<file path="src/rtl/rv32_pkg.sv">
// Shared RV32I fetch-stage definitions: NOP encoding, reset vector, fetch FSM states.
// Latency: n/a (types, constants and pure helper functions only).
// Backpressure: n/a.
package rv32_pkg;

  localparam logic [31:0] NOP_INSTR        = 32'h0000_0013;  // addi x0, x0, 0
  localparam logic [31:0] DEFAULT_RESET_PC = 32'h0000_0000;

  typedef enum logic [1:0] {
    BOOT  = 2'd0,
    RUN   = 2'd1,
    FAULT = 2'd2
  } fetch_state_t;

  // Sequential PC; wraps modulo 2^32 by construction.
  function automatic logic [31:0] pc_next(input logic [31:0] pc);
    return pc + 32'd4;
  endfunction

  function automatic logic is_word_aligned(input logic [31:0] addr);
    return (addr[1:0] == 2'b00);
  endfunction

endpackage

</file>
<file path="src/rtl/instruction_fetch_if_id_reg.sv">
// IF/ID pipeline register: captures (pc, instr) with a valid bit; resets to NOP.
// Latency: 1 cycle from load_i to outputs. Ports: load_i/bubble_i controls, pc_i/instr_i in, valid/pc/pc+4/instr out.
// Backpressure: holds contents when neither load_i nor bubble_i is set; load_i wins over bubble_i.
module if_id_reg
  import rv32_pkg::*;
(
  input  logic        clk,
  input  logic        rst_n,
  input  logic        load_i,
  input  logic        bubble_i,
  input  logic [31:0] pc_i,
  input  logic [31:0] instr_i,
  output logic        valid_o,
  output logic [31:0] pc_o,
  output logic [31:0] pc_plus4_o,
  output logic [31:0] instr_o
);

  logic        valid_q, valid_d;
  logic [31:0] pc_q, pc_d;
  logic [31:0] instr_q, instr_d;

  // A bubble kills the instruction but keeps the PC fields, so the link
  // value downstream stays that of the last real instruction.
  always_comb begin
    valid_d = valid_q;
    pc_d    = pc_q;
    instr_d = instr_q;
    if (load_i) begin
      valid_d = 1'b1;
      pc_d    = pc_i;
      instr_d = instr_i;
    end else if (bubble_i) begin
      valid_d = 1'b0;
      instr_d = NOP_INSTR;
    end
  end

  always_ff @(posedge clk or negedge rst_n) begin
    if (!rst_n) begin
      valid_q <= 1'b0;
      pc_q    <= 32'h0000_0000;
      instr_q <= NOP_INSTR;
    end else begin
      valid_q <= valid_d;
      pc_q    <= pc_d;
      instr_q <= instr_d;
    end
  end

  assign valid_o    = valid_q;
  assign pc_o       = pc_q;
  assign pc_plus4_o = pc_next(pc_q);
  assign instr_o    = instr_q;

endmodule

</file>
<file path="src/rtl/instruction_fetch.sv">
// RV32I fetch stage: owns the PC, addresses the combinational imem, fills IF/ID.
// Latency: instruction at A appears on IF/ID one edge after imem_addr = A; redirect costs one bubble.
// Backpressure: stall_i holds PC and IF/ID; redirect overrides stall; misaligned redirect -> sticky FAULT.
// Ports: clk/rst_n; imem_addr/imem_instr; stall_i, flush_i, redirect_valid_i/redirect_pc_i;
//        if_id_{valid,pc,pc_plus4,instr}_o; fetch_fault_o; fetch_count_o.
module instruction_fetch
  import rv32_pkg::*;
#(
  parameter logic [31:0] RESET_PC = DEFAULT_RESET_PC
) (
  input  logic        clk,
  input  logic        rst_n,
  output logic [31:0] imem_addr,
  input  logic [31:0] imem_instr,
  input  logic        stall_i,
  input  logic        flush_i,
  input  logic        redirect_valid_i,
  input  logic [31:0] redirect_pc_i,
  output logic        if_id_valid_o,
  output logic [31:0] if_id_pc_o,
  output logic [31:0] if_id_pc_plus4_o,
  output logic [31:0] if_id_instr_o,
  output logic        fetch_fault_o,
  output logic [31:0] fetch_count_o
);

  fetch_state_t state_q, state_d;
  logic [31:0]  pc_q, pc_d;
  logic         fault_q, fault_d;
  logic [31:0]  count_q, count_d;
  logic         load;
  logic         bubble;

  always_comb begin
    state_d = state_q;
    pc_d    = pc_q;
    fault_d = fault_q;
    count_d = count_q;
    load    = 1'b0;
    bubble  = 1'b0;

    unique case (state_q)
      BOOT: begin
        // First cycle out of reset: present RESET_PC, leave IF/ID untouched.
        state_d = RUN;
      end

      RUN: begin
        if (redirect_valid_i) begin
          bubble = 1'b1;  // fall-through instruction is wrong-path
          if (!is_word_aligned(redirect_pc_i)) begin
            state_d = FAULT;
            fault_d = 1'b1;
          end else begin
            pc_d = redirect_pc_i;
          end
        end else if (stall_i) begin
          bubble = flush_i;  // stall keeps the PC; flush still kills IF/ID
        end else if (flush_i) begin
          pc_d   = pc_next(pc_q);
          bubble = 1'b1;
        end else begin
          pc_d    = pc_next(pc_q);
          load    = 1'b1;
          count_d = count_q + 32'd1;
        end
      end

      FAULT: begin
        // Frozen until reset; keep IF/ID empty.
        bubble = 1'b1;
      end

      default: begin
        state_d = FAULT;
        fault_d = 1'b1;
        bubble  = 1'b1;
      end
    endcase
  end

  always_ff @(posedge clk or negedge rst_n) begin
    if (!rst_n) begin
      state_q <= BOOT;
      pc_q    <= RESET_PC;
      fault_q <= 1'b0;
      count_q <= 32'h0000_0000;
    end else begin
      state_q <= state_d;
      pc_q    <= pc_d;
      fault_q <= fault_d;
      count_q <= count_d;
    end
  end

  if_id_reg u_if_id_reg (
    .clk        (clk),
    .rst_n      (rst_n),
    .load_i     (load),
    .bubble_i   (bubble),
    .pc_i       (pc_q),
    .instr_i    (imem_instr),
    .valid_o    (if_id_valid_o),
    .pc_o       (if_id_pc_o),
    .pc_plus4_o (if_id_pc_plus4_o),
    .instr_o    (if_id_instr_o)
  );

  // Straight from the flop: no logic between pc_q and the memory address.
  assign imem_addr     = pc_q;
  assign fetch_fault_o = fault_q;
  assign fetch_count_o = count_q;

endmodule

</file>
<file path="config.mk">
export PLATFORM = asap7
export DESIGN_NAME = instruction_fetch
export DESIGN_NICKNAME = d
export VERILOG_FILES = /design/src/rtl/rv32_pkg.sv /design/src/rtl/instruction_fetch_if_id_reg.sv /design/src/rtl/instruction_fetch.sv
export SDC_FILE = /design/constraint.sdc
export NUM_CORES = 1
export LEC_CHECK = 0
export ABC_AREA = 1
export BUFFER_PORTS_ARGS = -buffer_cell BUFx2_ASAP7_75t_R
export CAP_MARGIN = 20
export CORE_ASPECT_RATIO = 0.9
export CORE_MARGIN = 1
export CORE_UTILIZATION = 57
export CORNER = BC
export CTS_CLUSTER_SIZE = 16
export DETAILED_ROUTE_END_ITERATION = 16
export GPL_ROUTABILITY_DRIVEN = 0
export PLACE_DENSITY_LB_ADDON = 0.25
export SLEW_MARGIN = 15
export SYNTH_ARGS = -nofsm -noshare
export SYNTH_HDL_FRONTEND = slang
export SYNTH_SLANG_ARGS = --single-unit
</file>
<file path="constraint.sdc">
# times in ps, capacitances in fF
create_clock -name clk -period 350 [get_ports clk]
set_input_delay 52.5 -clock clk [delete_from_list [all_inputs] [get_ports clk]]
set_output_delay 52.5 -clock clk [all_outputs]
set_load 1 [all_outputs]
</file>
==> out/metrics.yaml, run 1 <==
synth_ff_type: "DFFASRHQNx1"
tns_ps: 0
ir_drop_v: 0.00621
drtAntennaViolNets: 0
areaGrowthSynthToFinish_pct: 25.2
power.density_nw_per_um2: 15300
synthArstFlopShare: 1.00
reg2reg_from: "state_q[1]"
yosysTopAreaCell: "DFFASRHQNx1"
swShare: 0.427
startpoint: "u_if_id_reg.pc_o[3]"
reg2reg_depth: 7
status: "completed"
crit_top_cell: "NOR2x2"
start_kind: "flop"
syn_area_sq_um: 127
overflow: 0
stdcell_area_sq_um: 158
synth_top_area_frac: 0.395
placed_cell_area_sq_um: 151
insertion_delay_ps: 63
p_seq_frac: 0.335
dr.first_iter.drc_count: 162
n_fill_cell: 1188
htree_num_levels: 4
cts_buffers: 17
report.final.slew_viol_count: 0
fin_skew_ps: 5.34
combinationalPowerShare: 0.413
clk_pin_slew_ps: 14
io_buffers: 230
row_count: 52
critPathSlowestCell: "DFFASRHQNx1"
grt_use_total: 0.120
synth_cell_types: 31
drive_gt1_frac: 0.306
core-area_sq_um: 220
worstMarginPinSlew_ps: 200
finalHoldViolations: 0
clock_power_share: 0.252
grt_pass1_wl_mm: 4.48
avgViaCountPerCell: 6.63
path_cells: "NOR2x2 > AND3x1 > INVx1 > NOR2x2 > NAND2x2 > INVx2 > AND2x2 > NOR2x2 > BUFx2"
p_int_w: 0.00139
die_x_microns: 17.7
drt_pass1_iterations: 3
start_util: 0.576
postCtsHoldBufs: 1
arrival_ps: 278
hp-start: "imem_instr[30]"
cts_tree: "built"
post-route-period-util: 0.943
yosys-top-cells-area: "DFFASRHQNx1, NOR2x1, NAND2x1, INVx1, OAI21x1"
grt_pass1_vias: 8817
required_ps: 298
synth_seq_cells: 132
finalWirelength_mm: 2.83
postCtsResizedCells: 0
hold_path_class: "primary input to flop"
max_freq_mhz: 3030
leakage_nw: 82.0
clock-sinks: 132
die_h_microns: 16.1
yosys_warnings: 1
p_sw_w: 0.00104
io_pins: 231
hold_depth: 2
grt_max_degree: 67
num-nets-final: 1397
dp_hpwl_mm: 2.23
postCtsSetupRepairBufs: 0
n_antenna_cell: 0
final.min_clock_period_ps: 330
cts-root-buf: "BUFx4"
wl_per_cell_microns: 1.96
synth_cells: 959
seq_area_sq_um: 50.0
max-slew-margin-rel: 0.375
crit_type: "flop to output pin"
rsz0062_at_grt: "false"
multiInputGateArea_sq_um: 66.2
cap_violations: 0
avgSynthCellArea_sq_um: 0.132
cts.path.max_buffers: 2
setup_viol: 0
slowest_delay_ps: 58
fp.dieArea_sq_um: 286
drc_errors: 0
synth.yosys.seq_area_share: 0.395
worstSetupEndpointType: "output pin"
cp_max_fo: 8
netlist_top_cells_count: "INVx1, NOR2x1, DFFASRHQNx1"
yosysMostFrequentCell: "INVx1"
vias: 9582
## cells in the final DEF, fill, tap and decap left out, types with 4 or more instances in the layout
cell	n
XOR2x1	5
OAI21x1	59
NOR2x2	15
NAND2x1	118
OA21x2	19
NOR3x1	8
NAND3x1	8
CKINVDCx5p33	4
AND2x2	17
OR2x2	10
XOR2x2	39
OR4x1	6
AND3x1	24
BUFx2	239
CKINVDCx6p67	4
BUFx10	16
INVx2	10
BUFx3	9
AO21x1	46
AO22x1	30
TIEHIx1	132
OAI22x1	8
AOI21x1	29
DFFASRHQNx1	132
INVx1	160
NAND2x2	15
AOI22x1	6
NOR2x1	153
## cell families (layout without fill, tap and decap cells)
logic type / count (synthesis) / in the layout / synth area share
AND/OR/NAND/NOR: 383 / 383 / 0.291
AO/OA/AOI/OAI: 197 / 197 / 0.175
other: 1 / 132 / 0.000346
buffers and inverters: 202 / 453 / 0.0816
flip-flops: 132 / 132 / 0.395
XOR/XNOR: 44 / 44 / 0.0563
## power groups by stage
stage | Clock, W | Sequential, W | Combinational [W]
2_1_floorplan | 0 | 0.000794 | 0.000724
3_3_place_gp | 0 | 0.000820 | 0.000995
3_5_place_dp | 0 | 0.000822 | 0.00100
4_1_cts | 0.000617 | 0.000812 | 0.00101
5_1_grt | 0.000635 | 0.000823 | 0.00105
6_report | 0.000612 | 0.000814 | 0.00100
## final timing paths
path / end / slack [ps]
min in group asynchronous: u_if_id_reg.instr_o[7] / 3
min reg2reg: u_if_id_reg.instr_o[1] / 39
max reg2reg: imem_addr[6] / 92
min: u_if_id_reg.instr_o[30] / 3
max in group asynchronous: u_if_id_reg.pc_o[10] / 250
max: if_id_pc_plus4_o[27] / 20
## sequential cells by signal, indices dropped and copies added, names as in the netlist
| signal | flops |
|---|---|
| u_if_id_reg.instr_o | 32 |
| imem_addr | 32 |
| u_if_id_reg.pc_o | 32 |
| fetch_count_o | 32 |
| fetch_fault_o | 1 |
| u_if_id_reg.valid_o | 1 |
| state_q | 2 |
## area by class of cell
| type | instances | share of cell area |
|---|---|---|
| clock buffer | 17 | 0.0213 |
| multi-input combinational | 624 | 0.418 |
| tie | 132 | 0.0364 |
| sequential | 132 | 0.316 |
| timing repair buffer | 251 | 0.118 |
| clock inverter | 15 | 0.0240 |
| inverter | 170 | 0.0479 |
| tap | 104 | 0.0191 |
## stage by stage
step	hold slack, ps	total power [W]	util	setup slack (ps)	cells
floorplan	26.7	0.00152	-	125	1090
global placement	38.3	0.00181	0.685	92.9	1403
detailed placement	38.6	0.00182	0.685	88.5	1403
CTS	0.295	0.00243	0.718	19.6	1436
global route	0.0672	0.00251	0.720	9.47	1445
finish	2.69	0.00243	0.720	19.9	1445
## routing by layer
| metal | GRT usage | up-vias | wire length (microns) |
|---|---|---|---|
| M1 | - | 3587 | - |
| M2 | 0.307 | 5173 | 1110 |
| M3 | 0.217 | 695 | 1270 |
| M4 | 0.0338 | 127 | 336 |
| M5 | 0.0347 | 0 | 106 |
| M6 | 0 | 0 | 0 |
| M7 | 0 | - | 0 |
## critical path, delay by kind of cell, from the launching register on
family,cells,cell delay [ps]
simple gates,6,109
buf+inv,3,41
flops,1,58
(Power assumes the default switching activity.)
==> run 2: changes to the inputs <==
Settings changed: CORE_UTILIZATION 57 to 25.
==> out/metrics.yaml, run 2 (synthesis gave the netlist of run 1 again) <==
m4_length_microns: 281  # was 336 microns
wl_m3_mm: 1.51  # was 1.27 mm
final.min_clock_period_ps: 325  # was 330 ps
drc_errors: 0  # unchanged
setup_viol: 0  # unchanged
rsz0062_at_grt: "false"  # unchanged
fp.dieArea_sq_um: 600  # was 286 sq um
io_pins: 231  # unchanged
power.density_nw_per_um2: 16800  # was 15300 nW/um^2
dr.first_iter.drc_count: 171  # was 162
cts_tree: "built"  # unchanged
die_x_microns: 25.7  # was 17.7 microns
drt-m2-wl_mm: 1.55  # was 1.11 mm
arrival_ps: 272  # was 278 ps
cts_buffers: 17  # unchanged
dp_cells: 1457  # was 1403
finalWirelength_mm: 3.51  # was 2.83 mm
worstSetupEndpointType: "output pin"  # unchanged
cts.path.max_buffers: 2  # unchanged
max-slew-margin-rel: 0.255  # was 0.375
required_ps: 298  # about the same
clock-sinks: 132  # unchanged
num-nets-final: 1398  # was 1397
grt_use_total: 0.0720  # was 0.120
clk_pin_slew_ps: 10  # was 14 ps
tns_ps: 0  # unchanged
row_count: 78  # was 52
seq_area_sq_um: 50.0  # unchanged
placed_cell_area_sq_um: 152  # was 151 sq um
multiInputGateArea_sq_um: 66.2  # unchanged
start_util: 0.254  # was 0.576
routed.top_layer: "M5"  # unchanged
drive_gt1_frac: 0.306  # unchanged
leakage_nw: 84.6  # was 82.0 nW
most-common-layout-cells: "BUFx2, INVx1, NOR2x1, DFFASRHQNx1, TIEHIx1"  # unchanged
areaGrowthSynthToFinish_pct: 26.6  # was 25.2%
grt_max_degree: 62  # was 67
die_h_microns: 23.3  # was 16.1 microns
crit_type: "flop to output pin"  # unchanged
insertion_delay_ps: 62  # was 63 ps
vias: 9444  # was 9582
cap_violations: 0  # unchanged
finalHoldViolations: 0  # unchanged
drt_pass1_iterations: 4  # was 3
report.final.slew_viol_count: 0  # unchanged
htree_num_levels: 4  # unchanged
start_kind: "flop"  # unchanged
grt_pass1_wl_mm: 5.20  # was 4.48 mm
postCtsSetupRepairBufs: 0  # unchanged
core-area_sq_um: 498  # was 220 sq um
worstMarginPinSlew_ps: 238  # was 200 ps
n_fill_cell: 2448  # was 1188
postCtsResizedCells: 0  # unchanged
overflow: 0  # unchanged
io_buffers: 230  # unchanged
finalNonFillerCells: 1497  # was 1445
post-route-period-util: 0.929  # was 0.943
avgViaCountPerCell: 6.31  # was 6.63
final_common_cell: "BUFx2"  # unchanged
fin_skew_ps: 5.61  # was 5.34 ps
stdcell_area_sq_um: 160  # was 158 sq um
dp_hpwl_mm: 2.83  # was 2.23 mm
p_total_w: 0.00270  # was 0.00243 W
n_antenna_cell: 0  # unchanged
hold_path_class: "primary input to flop"  # unchanged
cp_max_fo: 8  # unchanged
drtAntennaViolNets: 0  # unchanged
cts-root-buf: "BUFx8"  # was BUFx4
ir_drop_v: 0.00490  # was 0.00621 V
wl_per_cell_microns: 2.34  # was 1.96 microns
max_freq_mhz: 3080  # was 3030 MHz
grt_pass1_vias: 8891  # was 8817
status: "completed"  # unchanged
run 2: critical path, cell delays in order, from the launching register on:
cell and delay (ps):
DFFASRHQNx1 58, NOR2x2 16, AND3x1 40, INVx1 18, NOR2x2 16, NAND2x2 12
INVx2 9, AND2x2 17, NOR2x2 8, BUFx2 14
run 2: worst paths after layout:
path                                   startpoint                       to  slack, ps  depth (start not counted)
min in group asynchronous                   rst_n   u_if_id_reg.instr_o[9]          8                          2
max                           u_if_id_reg.pc_o[2]     if_id_pc_plus4_o[27]         25                          9
max reg2reg                            state_q[1]   u_if_id_reg.instr_o[2]        112                          6
min reg2reg                u_if_id_reg.instr_o[0]   u_if_id_reg.instr_o[0]         39                          1
max in group asynchronous                   rst_n  u_if_id_reg.instr_o[10]        208                          3
min                                imem_instr[12]  u_if_id_reg.instr_o[12]          4                          2
run 2: what timing repair did:
action / CTS / global route
hold buffers: 0 / 9
setup endpoints to repair: 0 / 0
hold endpoints to repair: 0 / 10
run 2: layout make-up:
| type | count | share of cell area |
|---|---|---|
| tie cells | 132 | 0.0360 |
| multi-input cells | 624 | 0.413 |
| well taps | 156 | 0.0284 |
| repair buffers | 252 | 0.117 |
| inverters | 170 | 0.0473 |
| clock inverters | 5 | 0.00264 |
| flip-flops and latches | 132 | 0.312 |
| clock buffers | 26 | 0.0431 |
run 2: per-layer routing:
metal	vias to the layer above	GRT usage
M7	-	0
M6	0	0
M5	0	0.0267
M4	154	0.0290
M3	463	0.125
M2	5239	0.175
M1	3588	-
run 2: power by group:
| group | internal, W | leakage (nW) | switching (W) | total (W) |
|---|---|---|---|---|
| registers | 0.000623 | 14.8 | 0.000195 | 0.000818 |
| logic | 0.000466 | 62.6 | 0.000573 | 0.00104 |
| clock network | 0.000566 | 7.14 | 0.000274 | 0.000840 |
run 2: per-stage QoR:
step,hold slack [ps],setup WS [ps],utilization
floorplan,26.7,125,-
global placement,38.2,90.3,0.306
detailed placement,38.6,87.9,0.306
CTS,0.266,21.0,0.320
global route,0.101,8.12,0.322
finish,4.08,25.0,0.322
==> run 3: changes to the inputs <==
Settings changed: CORE_ASPECT_RATIO 0.9 to 0.75, RECOVER_POWER set to 25.
==> out/metrics.yaml, run 3 (synthesis gave the netlist of run 1 again) <==
postCtsResizedCells: 0  # unchanged
hold_depth: 2  # unchanged
io_pins: 231  # unchanged
grt_most_used_layer: "M2"  # unchanged
required_ps: 298  # about the same
grt.m2_usage: 0.183  # was 0.175
status: "completed"  # unchanged
drtAntennaViolNets: 0  # unchanged
reg2reg_depth: 7  # was 6
leakage_nw: 84.0  # was 84.6 nW
hold_path_class: "primary input to flop"  # unchanged
arrival_ps: 274  # was 272 ps
hold_end: "u_if_id_reg.instr_o[9]"  # was u_if_id_reg.instr_o[12]
m4_length_microns: 265  # was 281 microns
critical_path.top_delay_family: "simple AND/OR/NAND/NOR gates"  # unchanged
critPathSlowestCell: "DFFASRHQNx1"  # unchanged
reg2reg_to: "imem_addr[6]"  # was u_if_id_reg.instr_o[2]
ir_drop_v: 0.00510  # was 0.00490 V
stdcell_area_sq_um: 160  # about the same
finalNonFillerCells: 1514  # was 1497
drive_gt1_frac: 0.304  # was 0.306
path_cells: "NOR2x2 > AND3x1 > INVx1 > NOR2x2 > NAND2x2 > INVx2 > AND2x2 > NOR2x2 > BUFx2"  # unchanged
reg2reg_slack_ps: 101  # was 112 ps
report.final.slew_viol_count: 0  # unchanged
num-nets-final: 1392  # was 1398
fp.dieArea_sq_um: 601  # was 600 sq um
htree_num_levels: 4  # unchanged
clock-sinks: 132  # unchanged
grt_use_total: 0.0712  # was 0.0720
crit_top_cell: "NOR2x2"  # unchanged
cts_tree: "built"  # unchanged
dp_cells: 1479  # was 1457
setup_viol: 0  # unchanged
drc_errors: 0  # unchanged
slowest_delay_ps: 58  # about the same
start_util: 0.255  # was 0.254
final.min_clock_period_ps: 326  # was 325 ps
most-common-layout-cells: "BUFx2, INVx1, NOR2x1, DFFASRHQNx1, TIEHIx1"  # unchanged
crit_buf_inv: 3  # unchanged
reg2reg_from: "state_q[1]"  # unchanged
vias: 9602  # was 9444
cap_violations: 0  # unchanged
placed_cell_area_sq_um: 153  # was 152 sq um
die_x_microns: 28.0  # was 25.7 microns
hp-start: "imem_instr[9]"  # was imem_instr[12]
avgViaCountPerCell: 6.34  # was 6.31
start_kind: "flop"  # unchanged
wl_per_cell_microns: 2.32  # was 2.34 microns
die_h_microns: 21.5  # was 23.3 microns
cts-root-buf: "BUFx8"  # unchanged
worstSetupEndpointType: "output pin"  # unchanged
postCtsSetupRepairBufs: 0  # unchanged
areaGrowthSynthToFinish_pct: 26.5  # was 26.6%
crit_type: "flop to output pin"  # unchanged
cp_max_fo: 8  # unchanged
post-route-period-util: 0.932  # was 0.929
power.density_nw_per_um2: 16700  # was 16800 nW/um^2
insertion_delay_ps: 61  # was 62 ps
finalHoldViolations: 0  # unchanged
drt_pass1_iterations: 4  # unchanged
dr.first_iter.drc_count: 223  # was 171
grt_pass1_wl_mm: 5.24  # was 5.20 mm
worstMarginPinSlew_ps: 137  # was 238 ps
cts_buffers: 17  # unchanged
grt_pass1_vias: 8914  # was 8891
max-slew-margin-rel: 0.572  # was 0.255
tns_ps: 0  # unchanged
row_count: 71  # was 78
cts.path.max_buffers: 2  # unchanged
overflow: 0  # unchanged
max_freq_mhz: 3070  # was 3080 MHz
wl_m3_mm: 1.48  # was 1.51 mm
io_buffers: 230  # unchanged
core-area_sq_um: 497  # was 498 sq um
final_common_cell: "BUFx2"  # unchanged
rsz0062_at_grt: "false"  # unchanged
use_m4: 0.0273  # was 0.0290
grt_max_degree: 52  # was 62
finalWirelength_mm: 3.52  # was 3.51 mm
grt_util_m3: 0.123  # was 0.125
dp_hpwl_mm: 2.84  # was 2.83 mm
drt-m2-wl_mm: 1.64  # was 1.55 mm
fin_skew_ps: 4.92  # was 5.61 ps
clk_pin_slew_ps: 11  # was 10 ps
n_antenna_cell: 0  # unchanged
-- run 3: cell types whose count changed in the layout (fill, tap and decap cells not counted) --
cell / before / now
BUFx2: 240 / 237
INVx3: 2 / 1
BUFx3: 10 / 7
BUFx12: 4 / 3
BUFx6f: 4 / 3
INVx4: 2 / 3
INVx5: 1 / 7
BUFx8: 4 / 1
-- run 3: routing by layer --
layer  vias to the layer above  part of all wire
M2                        5394              0.47
M1                        3576                 -
M7                           -                 0
M3                         479              0.42
M6                           0                 0
M5                           0             0.038
M4                         153             0.075
-- run 3: how the worst max path moves through the flow --
stage / end / cells after the start / from / slack [ps]
global route: if_id_pc_plus4_o[27] / 9 / u_if_id_reg.pc_o[2] / 9
detailed placement: if_id_pc_plus4_o[27] / 9 / u_if_id_reg.pc_o[2] / 85
global placement: if_id_pc_plus4_o[27] / 9 / u_if_id_reg.pc_o[2] / 86
CTS: if_id_pc_plus4_o[27] / 9 / u_if_id_reg.pc_o[2] / 17
floorplan: if_id_pc_plus4_o[18] / 7 / u_if_id_reg.pc_o[2] / 125
finish: if_id_pc_plus4_o[27] / 9 / u_if_id_reg.pc_o[2] / 24
-- run 3: cell type report --
cell class	count	area [sq um]
repair buffers	246	18.3
tie cells	132	5.77
clock buffers	21	6.08
inverters	170	7.58
clock inverters	11	1.05
well taps	178	5.19
fillers	2505	337
flip-flops and latches	132	50.0
multi-input cells	624	66.2
-- run 3: power by group --
group | internal (W) | total, W | switching (W)
combinational | 0.000464 | 0.00103 | 0.000570
sequential | 0.000622 | 0.000817 | 0.000195
clock | 0.000518 | 0.000822 | 0.000304
total | 0.00160 | 0.00267 | 0.00107
-- run 3: timing repair --
item / 4_1_cts / 5_1_grt
hold buffers: 3 / 0
setup endpoints to repair: 0 / 0
hold endpoints to repair: 3 / 0
-- run 3: through the flow --
stage	setup WS (ps)	power, W	hold WS [ps]	util
after CTS	16.9	0.00271	0.0200	0.323
final	23.9	0.00267	4.49	0.322
after global placement	85.6	0.00188	38.3	0.308
after global routing	9.19	0.00279	0.0268	0.322
after detailed placement	84.6	0.00188	38.8	0.308
after floorplan	125	0.00152	26.7	-
